===== config.mk =====
export PLATFORM = asap7
export DESIGN_NAME = apb_fifo_master
export DESIGN_NICKNAME = d
export VERILOG_FILES = /design/src/rtl/apb_fifo_pkg.sv /design/src/rtl/apb_fifo_master.sv
export SDC_FILE = /design/constraint.sdc
export NUM_CORES = 1
export LEC_CHECK = 0
export BUFFER_PORTS_ARGS = -buffer_cell BUFx4_ASAP7_75t_R
export CAP_MARGIN = 20
export CELL_PAD_IN_SITES_DETAIL_PLACEMENT = 0
export CELL_PAD_IN_SITES_GLOBAL_PLACEMENT = 1
export CORE_MARGIN = 1
export CORE_UTILIZATION = 28
export CORNER = TC
export CTS_CLUSTER_DIAMETER = 10
export DETAILED_ROUTE_END_ITERATION = 10
export HOLD_SLACK_MARGIN = 8.0
export PLACE_DENSITY = 0.63
export SYNTH_ARGS = -nofsm -noshare
export SYNTH_HDL_FRONTEND = slang
export SYNTH_SLANG_ARGS = --single-unit

===== constraint.sdc =====
# times in ps, capacitances in fF
create_clock -name rclk -period 270 [get_ports rclk]
set_clock_uncertainty 5 [all_clocks]
set_input_delay 54 -clock rclk [delete_from_list [all_inputs] [get_ports rclk]]
set_output_delay 54 -clock rclk [all_outputs]
set_load 1 [all_outputs]

===== src/rtl/apb_fifo_pkg.sv =====
// Shared state encoding and command/response word helpers for the APB FIFO master.
package apb_fifo_pkg;

   typedef enum logic [2:0] {
      IDLE   = 3'd0,
      FETCH  = 3'd1,
      SETUP  = 3'd2,
      ACCESS = 3'd3,
      RESP   = 3'd4
   } state_t;

   // Helpers operate on words widened to these maxima; callers cast to their real widths.
   localparam int MAX_ADDR_W = 32;
   localparam int MAX_DATA_W = 64;
   localparam int MAX_CMD_W  = 1 + MAX_ADDR_W + MAX_DATA_W;
   localparam int MAX_RSP_W  = 2 + MAX_DATA_W;

   function automatic int cmd_w(input int aw, input int dw);
      return 1 + aw + dw;
   endfunction

   function automatic int rsp_w(input int dw);
      return 2 + dw;
   endfunction

   function automatic logic [MAX_CMD_W-1:0] pack_cmd(input logic write,
                                                      input logic [MAX_ADDR_W-1:0] addr,
                                                      input logic [MAX_DATA_W-1:0] wdata,
                                                      input int aw, input int dw);
      return (MAX_CMD_W'(write) << (aw + dw)) | (MAX_CMD_W'(addr) << dw) | MAX_CMD_W'(wdata);
   endfunction

   function automatic logic cmd_write(input logic [MAX_CMD_W-1:0] word, input int aw, input int dw);
      return 1'(word >> (aw + dw));
   endfunction

   function automatic logic [MAX_ADDR_W-1:0] cmd_addr(input logic [MAX_CMD_W-1:0] word, input int dw);
      return MAX_ADDR_W'(word >> dw);
   endfunction

   function automatic logic [MAX_DATA_W-1:0] cmd_wdata(input logic [MAX_CMD_W-1:0] word);
      return MAX_DATA_W'(word);
   endfunction

   function automatic logic [MAX_RSP_W-1:0] pack_rsp(input logic timeout, input logic slverr,
                                                      input logic [MAX_DATA_W-1:0] rdata,
                                                      input int dw);
      return (MAX_RSP_W'(timeout) << (dw + 1)) | (MAX_RSP_W'(slverr) << dw) | MAX_RSP_W'(rdata);
   endfunction

   function automatic logic rsp_is_err(input logic [MAX_RSP_W-1:0] word, input int dw);
      return 1'(word >> dw) | 1'(word >> (dw + 1));
   endfunction

endpackage


===== src/rtl/apb_fifo_master.sv =====
// APB master draining the bridge command FIFO: one pop, one APB transfer, one response push.
module apb_fifo_master
   import apb_fifo_pkg::*;
#(
   parameter int ADDR_WIDTH     = 16,
   parameter int DATA_WIDTH     = 32,
   parameter int TIMEOUT_CYCLES = 256,
   localparam int CMD_W         = cmd_w(ADDR_WIDTH, DATA_WIDTH),
   localparam int RSP_W         = rsp_w(DATA_WIDTH)
) (
   input  logic                  rclk,
   input  logic                  reset,
   input  logic                  cmd_empty,
   output logic                  cmd_ren,
   input  logic [CMD_W-1:0]      cmd_rdata,
   input  logic                  rsp_full,
   output logic                  rsp_wen,
   output logic [RSP_W-1:0]      rsp_wdata,
   output logic                  psel,
   output logic                  penable,
   output logic                  pwrite,
   output logic [ADDR_WIDTH-1:0] paddr,
   output logic [DATA_WIDTH-1:0] pwdata,
   input  logic [DATA_WIDTH-1:0] prdata,
   input  logic                  pready,
   input  logic                  pslverr,
   output logic                  busy,
   output logic [15:0]           err_count
);

   localparam int TO_W = $clog2(TIMEOUT_CYCLES);
   localparam logic [TO_W-1:0] TO_LAST = TO_W'(TIMEOUT_CYCLES - 1);

   state_t              state_r;
   logic [TO_W-1:0]     to_cnt_r;
   logic [MAX_CMD_W-1:0] cmd_word_s;

   assign cmd_word_s = MAX_CMD_W'(cmd_rdata);
   assign busy       = (state_r != IDLE);

   // FIFO strobes: pop only from IDLE, push only from RESP, both held off during reset.
   always_comb begin
      cmd_ren = 1'b0;
      rsp_wen = 1'b0;
      if (reset) begin
         cmd_ren = 1'b0;
         rsp_wen = 1'b0;
      end else begin
         cmd_ren = (state_r == IDLE) && !cmd_empty;
         rsp_wen = (state_r == RESP) && !rsp_full;
      end
   end

   // Transfer sequencer with registered APB outputs, timeout counter and error counter.
   always_ff @(posedge rclk) begin
      if (reset) begin
         state_r   <= IDLE;
         psel      <= 1'b0;
         penable   <= 1'b0;
         pwrite    <= 1'b0;
         paddr     <= '0;
         pwdata    <= '0;
         rsp_wdata <= '0;
         err_count <= 16'd0;
         to_cnt_r  <= '0;
      end else begin
         case (state_r)
            IDLE: begin
               if (!cmd_empty) state_r <= FETCH;
            end
            FETCH: begin
               pwrite  <= cmd_write(cmd_word_s, ADDR_WIDTH, DATA_WIDTH);
               paddr   <= ADDR_WIDTH'(cmd_addr(cmd_word_s, DATA_WIDTH));
               pwdata  <= DATA_WIDTH'(cmd_wdata(cmd_word_s));
               psel    <= 1'b1;
               state_r <= SETUP;
            end
            SETUP: begin
               penable  <= 1'b1;
               to_cnt_r <= '0;
               state_r  <= ACCESS;
            end
            ACCESS: begin
               if (pready) begin
                  rsp_wdata <= RSP_W'(pack_rsp(1'b0, pslverr,
                                               pwrite ? {MAX_DATA_W{1'b0}} : MAX_DATA_W'(prdata),
                                               DATA_WIDTH));
                  psel      <= 1'b0;
                  penable   <= 1'b0;
                  state_r   <= RESP;
               end else if (to_cnt_r == TO_LAST) begin
                  rsp_wdata <= RSP_W'(pack_rsp(1'b1, 1'b0, {MAX_DATA_W{1'b0}}, DATA_WIDTH));
                  psel      <= 1'b0;
                  penable   <= 1'b0;
                  state_r   <= RESP;
               end else begin
                  to_cnt_r <= to_cnt_r + TO_W'(1);
               end
            end
            RESP: begin
               if (!rsp_full) begin
                  if (rsp_is_err(MAX_RSP_W'(rsp_wdata), DATA_WIDTH) && (err_count != 16'hFFFF))
                     err_count <= err_count + 16'd1;
                  state_r <= IDLE;
               end
            end
            default: begin
               psel    <= 1'b0;
               penable <= 1'b0;
               state_r <= IDLE;
            end
         endcase
      end
   end

endmodule


Word-level counts from Yosys, hierarchy flattened --
Cells that the tools add are included.
Word-level totals: register bits 112, bits in writable memories 0, output and inout bits 104, bits in read-only memories 0, input port bits 87, latch bits 0, word-level logic and storage cells 61, memories 0
Cells by class: $add $sub $neg 2, multipliers 0, equality and inequality tests 11, reduce and logical (&&, ||, !) cells 17, muxes and demuxes 17, shift-type cells 0, $lt $le $gt $ge 0, divide/modulo/power cells 0, bitwise logic cells 5
Operators by type and width (count):
- 34-bit two-way mux | 2
- 33-bit by 32-bit OR with 33-bit output | 1
- 32-bit two-way mux | 1
- 16-bit by 1-bit adder with 16-bit output, second input constant | 1
- 8-bit two-way mux | 2
- 16-bit inequality test, second input constant | 1
- 8-bit one-hot mux with 2 select lines | 1
- 3-bit one-hot mux with 5 select lines | 1
- 3-bit two-way mux | 4
- 3-bit AND reduction | 3
- 8-bit by 1-bit adder with 8-bit output, second input constant | 1
- 8-bit == test, second input constant | 1
- 2-bit inequality test, second input constant | 4
- 3-bit by 2-bit == test with 1-bit output, second input constant | 2
- 1-bit one-hot mux with 3 select lines | 2
- 2-bit AND reduction | 3
- 3-bit OR reduction | 2
- 1-bit two-way mux | 4
- 2-bit nonzero test | 2
- 3-bit by 1-bit == test with 1-bit output, second input constant | 1
- 3-bit == test, second input constant | 1
- 1-bit logical AND | 3
- 3-bit zero test | 1
- 3-bit inequality test, second input constant | 1
- other kinds (4) | 7

Logic depth before layout (Yosys ltp) --
depth in word-level cells 4, mapped depth 8, depth with buffers taken out 5

Worst setup path before layout --
Ideal clock, no wire load.
kind reg-to-reg, start point reg err_count[1], end point reg err_count[15], path buffers 0, clock period less this slack 290.1 ps, data arrival time 263.5 ps, library setup time 21.6 ps, slack -20.1 ps, cell stages (with the launch flop) 6, required time 243.4 ps, cells stage by stage DFFHQNx1 > OR4x1 > OR5x1 > OR3x1 > OR5x1 > AOI21x1
On the way: word-level cells in the longest chain between the ends 3, elaborated cells between the ends (all ways) 4, those cells by class add/sub: 1; eq/ne: 1; reduce/logical: 2
Ends and longest elaborated chain:
- start: declaration | RTL line apb_fifo_master.sv:28 | output logic [15:0] err_count
- start signal: assignment | RTL line apb_fifo_master.sv:103 | err_count <= err_count + 16'd1;
- parallel branches: the longest is 3 deep, another holds 16-bit by 1-bit adder with 16-bit output
Parallel ways; which one is timed is not known. A chain may end at the register's enable or synchronous reset.

Final worst setup path --
start point reg state_r[0], end point out rsp_wen
On the way: word-level cells in the longest chain between the ends 3
Ends and longest elaborated chain:
- start: declaration | RTL line apb_fifo_master.sv:34 | state_t state_r;
- start signal: assignment | RTL line apb_fifo_master.sv:57 | state_r <= IDLE;
- start signal: assignment | RTL line apb_fifo_master.sv:69 | if (!cmd_empty) state_r <= FETCH;
- start signal: assignment | RTL line apb_fifo_master.sv:76 | state_r <= SETUP;
- 3-bit == test | RTL line apb_fifo_master.sv:50 | rsp_wen = (state_r == RESP) && !rsp_full;
- 1-bit logical AND | RTL line apb_fifo_master.sv:50
- 1-bit two-way mux | RTL line apb_fifo_master.sv:45 | if (reset) begin
- end: declaration | RTL line apb_fifo_master.sv:17 | output logic rsp_wen,
No other way between the ends.

==> key figures <==
Floorplanning
  • Cell Rows: 59
  • I/O pin cnt: 191
  • Die area: 333.0 µm²
  • Die width: 18.25 µm
  • Initial Util: 28.64%
  • Core box area: 258.1 µm²
  • Chip height: around 18 µm

Synth
  • Yosys cell types: 26
  • Syn Nets: between 600 and 700
  • Synth Area per Inst: 0.1224 µm²
  • #FFs+latches synth: 112
  • Sequential share of the synthesized area: between 40% and 50%
  • Syn. warnings: 1
  • Post-Synthesis Cells: 604
  • Synth Cell Area: roughly 74 µm²

STA
  • Fin Setup TNS: -152.3 ps
  • Fin crit period: 297.7 ps
  • Final-report hold violation count: 0
  • Tcrit/Tclk final: 110.3%
  • Slew Limit Fails: 0
  • Rel. slew slack: between 70% and 80%
  • Setup WS post-layout: -27.68 ps
  • RSZ-0062 raised after global routing: yes
  • Worst Max-Slew Pin Slew: 92.82 ps
  • Maximum clock rate: 3359 MHz
  • Final setup vio count: 25

GRT
  • Largest net degree at the start of global routing: 48
  • First-pass GRT wire length: roughly 2900 µm
  • Grt total ovfl: 0
  • GRT Resource Usage Total: 6.628%
  • Vias in the first global route: 5,631

Finish
  • Final net count: 932
  • Post-route cell area: 105.3 µm²
  • Final std cells w/o fill: 967
  • Area grow syn2layout: 42.45%
  • Share of cells above drive strength 1: between 40% and 50%
  • Antenna diodes: 0

Route
  • DRC Markers: 0
  • Via Count: 5,927
  • DRT Pass-1 Iters: 4
  • Drt via density: 6.129
  • DRT iter0 DRCs: 163
  • Routed Antenna Nets: 0
  • Aggregate routed wire length: 1879 µm
  • Routed len/inst: 1.943 µm

Placement
  • Dpl hpwl: ~1500 µm
  • Post-DP Area: 99.60 µm²
  • DP Worst Slack: -4.339 ps
  • Final GP Congestion: 0.5369
  • Buffers added on ports: 190
  • Post-placement cell count: 931

Worst setup path
  • Crit Path Category: flop to output pin
  • Top Family by Delay on Critical Path: flip-flops
  • Origin of the critical flop-to-flop path: state_r[1]$_SDFFE_PP0P_
  • Slowest CP cell: DFFHQNx1
  • CP endpoint kind: output pin
  • Reg-to-reg endpoint: to_cnt_r[3]$_SDFFE_PP0P_
  • Worst Path Max Fanout: 4
  • CP Cell Sequence: NAND2x1, BUFx3, OR4x1, INVx1, BUFx4f
  • Buffers & Inverters on Critical Path: 3
  • Critical Path Max Stage Delay: around 68 ps
  • Worst path required time: between 200 and 250 ps
  • Worst R2R Setup Slack: -21 ps
  • Critical Path Start Type: flop
  • Critical Path AT: 239 ps
  • Reg2Reg Depth: 7

Status
  • Outcome: finished, violations left
  • Violated checks: setup timing

Power and ir drop
  • P per Cell Area: 10,410 nW/µm²
  • Leak pwr: ~120 nW
  • Worst vdd rail ir drop: approximately 5.6 mV

Hold path
  • Hold Crit Class: input port to flop
  • Hold_sp: pready
  • Hold path cells: 3
  • Hold Path End: to_cnt_r[5]$_SDFFE_PP0P_

Clocking
  • CTS HTree Levels: 3
  • CTS tree: built
  • Clock Path Buffers: 2
  • Worst skew pair latency: around 70 ps
  • CTS clk-pin slew, worst paths: ~32 ps
  • Clock Sinks: 112
  • Root buffer cell: BUFx4
  • Inserted Clock Buffers: 9

Job
  • MaxCap Viol Count: 0
## cell families (layout without fill, tap and decap cells)
group                     Yosys count  after routing  share of synthesized area, %
and+or+nand+nor                   180            180                         22.11
buffers and inverters             180            425                         12.21
AOI/OAI and AO/OA                 129            129                         20.85
DFF                               112            112                         44.18
xor gates and xnor gates            3              3                        0.6509
## worst min-delay path, cell delays in order
cell and delay [ps]:
BUFx4 22, OR4x1 18, AOI21x1 9
## sequential cells by signal, indices dropped and copies added (netlist names)
signal / count
rsp_wdata: 34
state_r: 3
penable: 1
psel: 1
to_cnt_r: 8
paddr: 16
pwrite: 1
err_count: 16
pwdata: 32
## cell type report
cell class	count	area [µm²]
clock buffer	11	1.473
fill	1287	152.8
multi-input combinational	312	32.98
inverter	144	6.357
clock inverter	4	0.4228
tap	118	3.441
sequential	112	32.66
timing repair buffer	266	27.96
## per-stage QoR
step                util [%]  hold slack [ps]  total power [mW]
floorplan                  -            49.63            0.6964
global placement       38.59            61.98            0.8015
detailed placement     38.59            60.99            0.8024
CTS                    39.58            10.78             1.077
global route           40.80            8.501             1.130
finish                 40.80            13.20             1.096
## synthesized netlist by cell type
master,n,area [µm²]
AND2x2,34,2.974
AND3x1,20,1.750
AND4x1,3,0.3062
AND5x1,1,0.1166
AO21x1,13,1.137
AO221x1,1,0.1458
AO31x2,1,0.2333
AOI211x1,2,0.3499
AOI21x1,10,1.166
BUFx2,33,2.406
BUFx3,2,0.1750
BUFx6f,1,0.1458
DFFHQNx1,112,32.66
INVx1,144,6.299
NAND2x1,60,5.249
NOR2x1,19,1.662
NOR3x1,2,0.3208
OA211x2,56,6.532
OA21x2,17,1.735
OAI21x1,4,0.4666
OAI22x1,25,3.645
OR2x2,9,0.7873
OR3x1,13,1.137
OR4x1,12,1.225
OR5x1,7,0.8165
XNOR2x2,3,0.4811
## cells in the final DEF (no fill, tap or decap), types with 9 or more instances in the layout
cell      Yosys  final
AOI21x1      10     10
OR3x1        13     12
OAI22x1      25     25
NOR2x1       19     18
OR4x1        12     12
BUFx4         0    196
OA21x2       17     17
AND3x1       20     19
OR2x2         9      9
AND2x2       34     33
AO21x1       13     13
INVx1       144    141
OA211x2      56     56
BUFx3         2     51
DFFHQNx1    112    112
NAND2x1      60     52
BUFx6f        1     16
## how the worst max path moves through the flow
stage | start | to | slack [ps] | cells after the start
finish | state_r[0]$_SDFFE_PP0P_ | rsp_wen | -28 | 5
global route | state_r[0]$_SDFFE_PP0P_ | rsp_wen | -40 | 5
CTS | state_r[0]$_SDFFE_PP0P_ | rsp_wen | -33 | 5
detailed placement | err_count[11]$_SDFFE_PP0P_ | err_count[1]$_SDFFE_PP0P_ | -4 | 5
global placement | err_count[9]$_SDFFE_PP0P_ | err_count[1]$_SDFFE_PP0P_ | -3 | 5
floorplan | err_count[1]$_SDFFE_PP0P_ | err_count[15]$_SDFFE_PP0P_ | -12 | 5
## power by group
group	switching [mW]	internal, mW
clock	0.172	0.114
sequential	0.0217	0.532
combinational	0.0998	0.157
## routing by layer
metal	part of all wire, %	global-route usage (%)	wire (µm)
M3	41	11.31	779
M2	43	15.78	814
M5	3.2	1.785	60
M6	0	0	0
M7	0	0	0
M4	12	3.941	225
## repair_timing
action	in CTS	in global routing
setup endpoints to repair	10	53
hold buffers	1	2
setup buffers	6	13
pin swaps	8	19
endpoints found under the hold margin	4	2
gates cloned	0	3
resized for setup	4	43
Note: power is estimated with default switching activity, not from simulation.
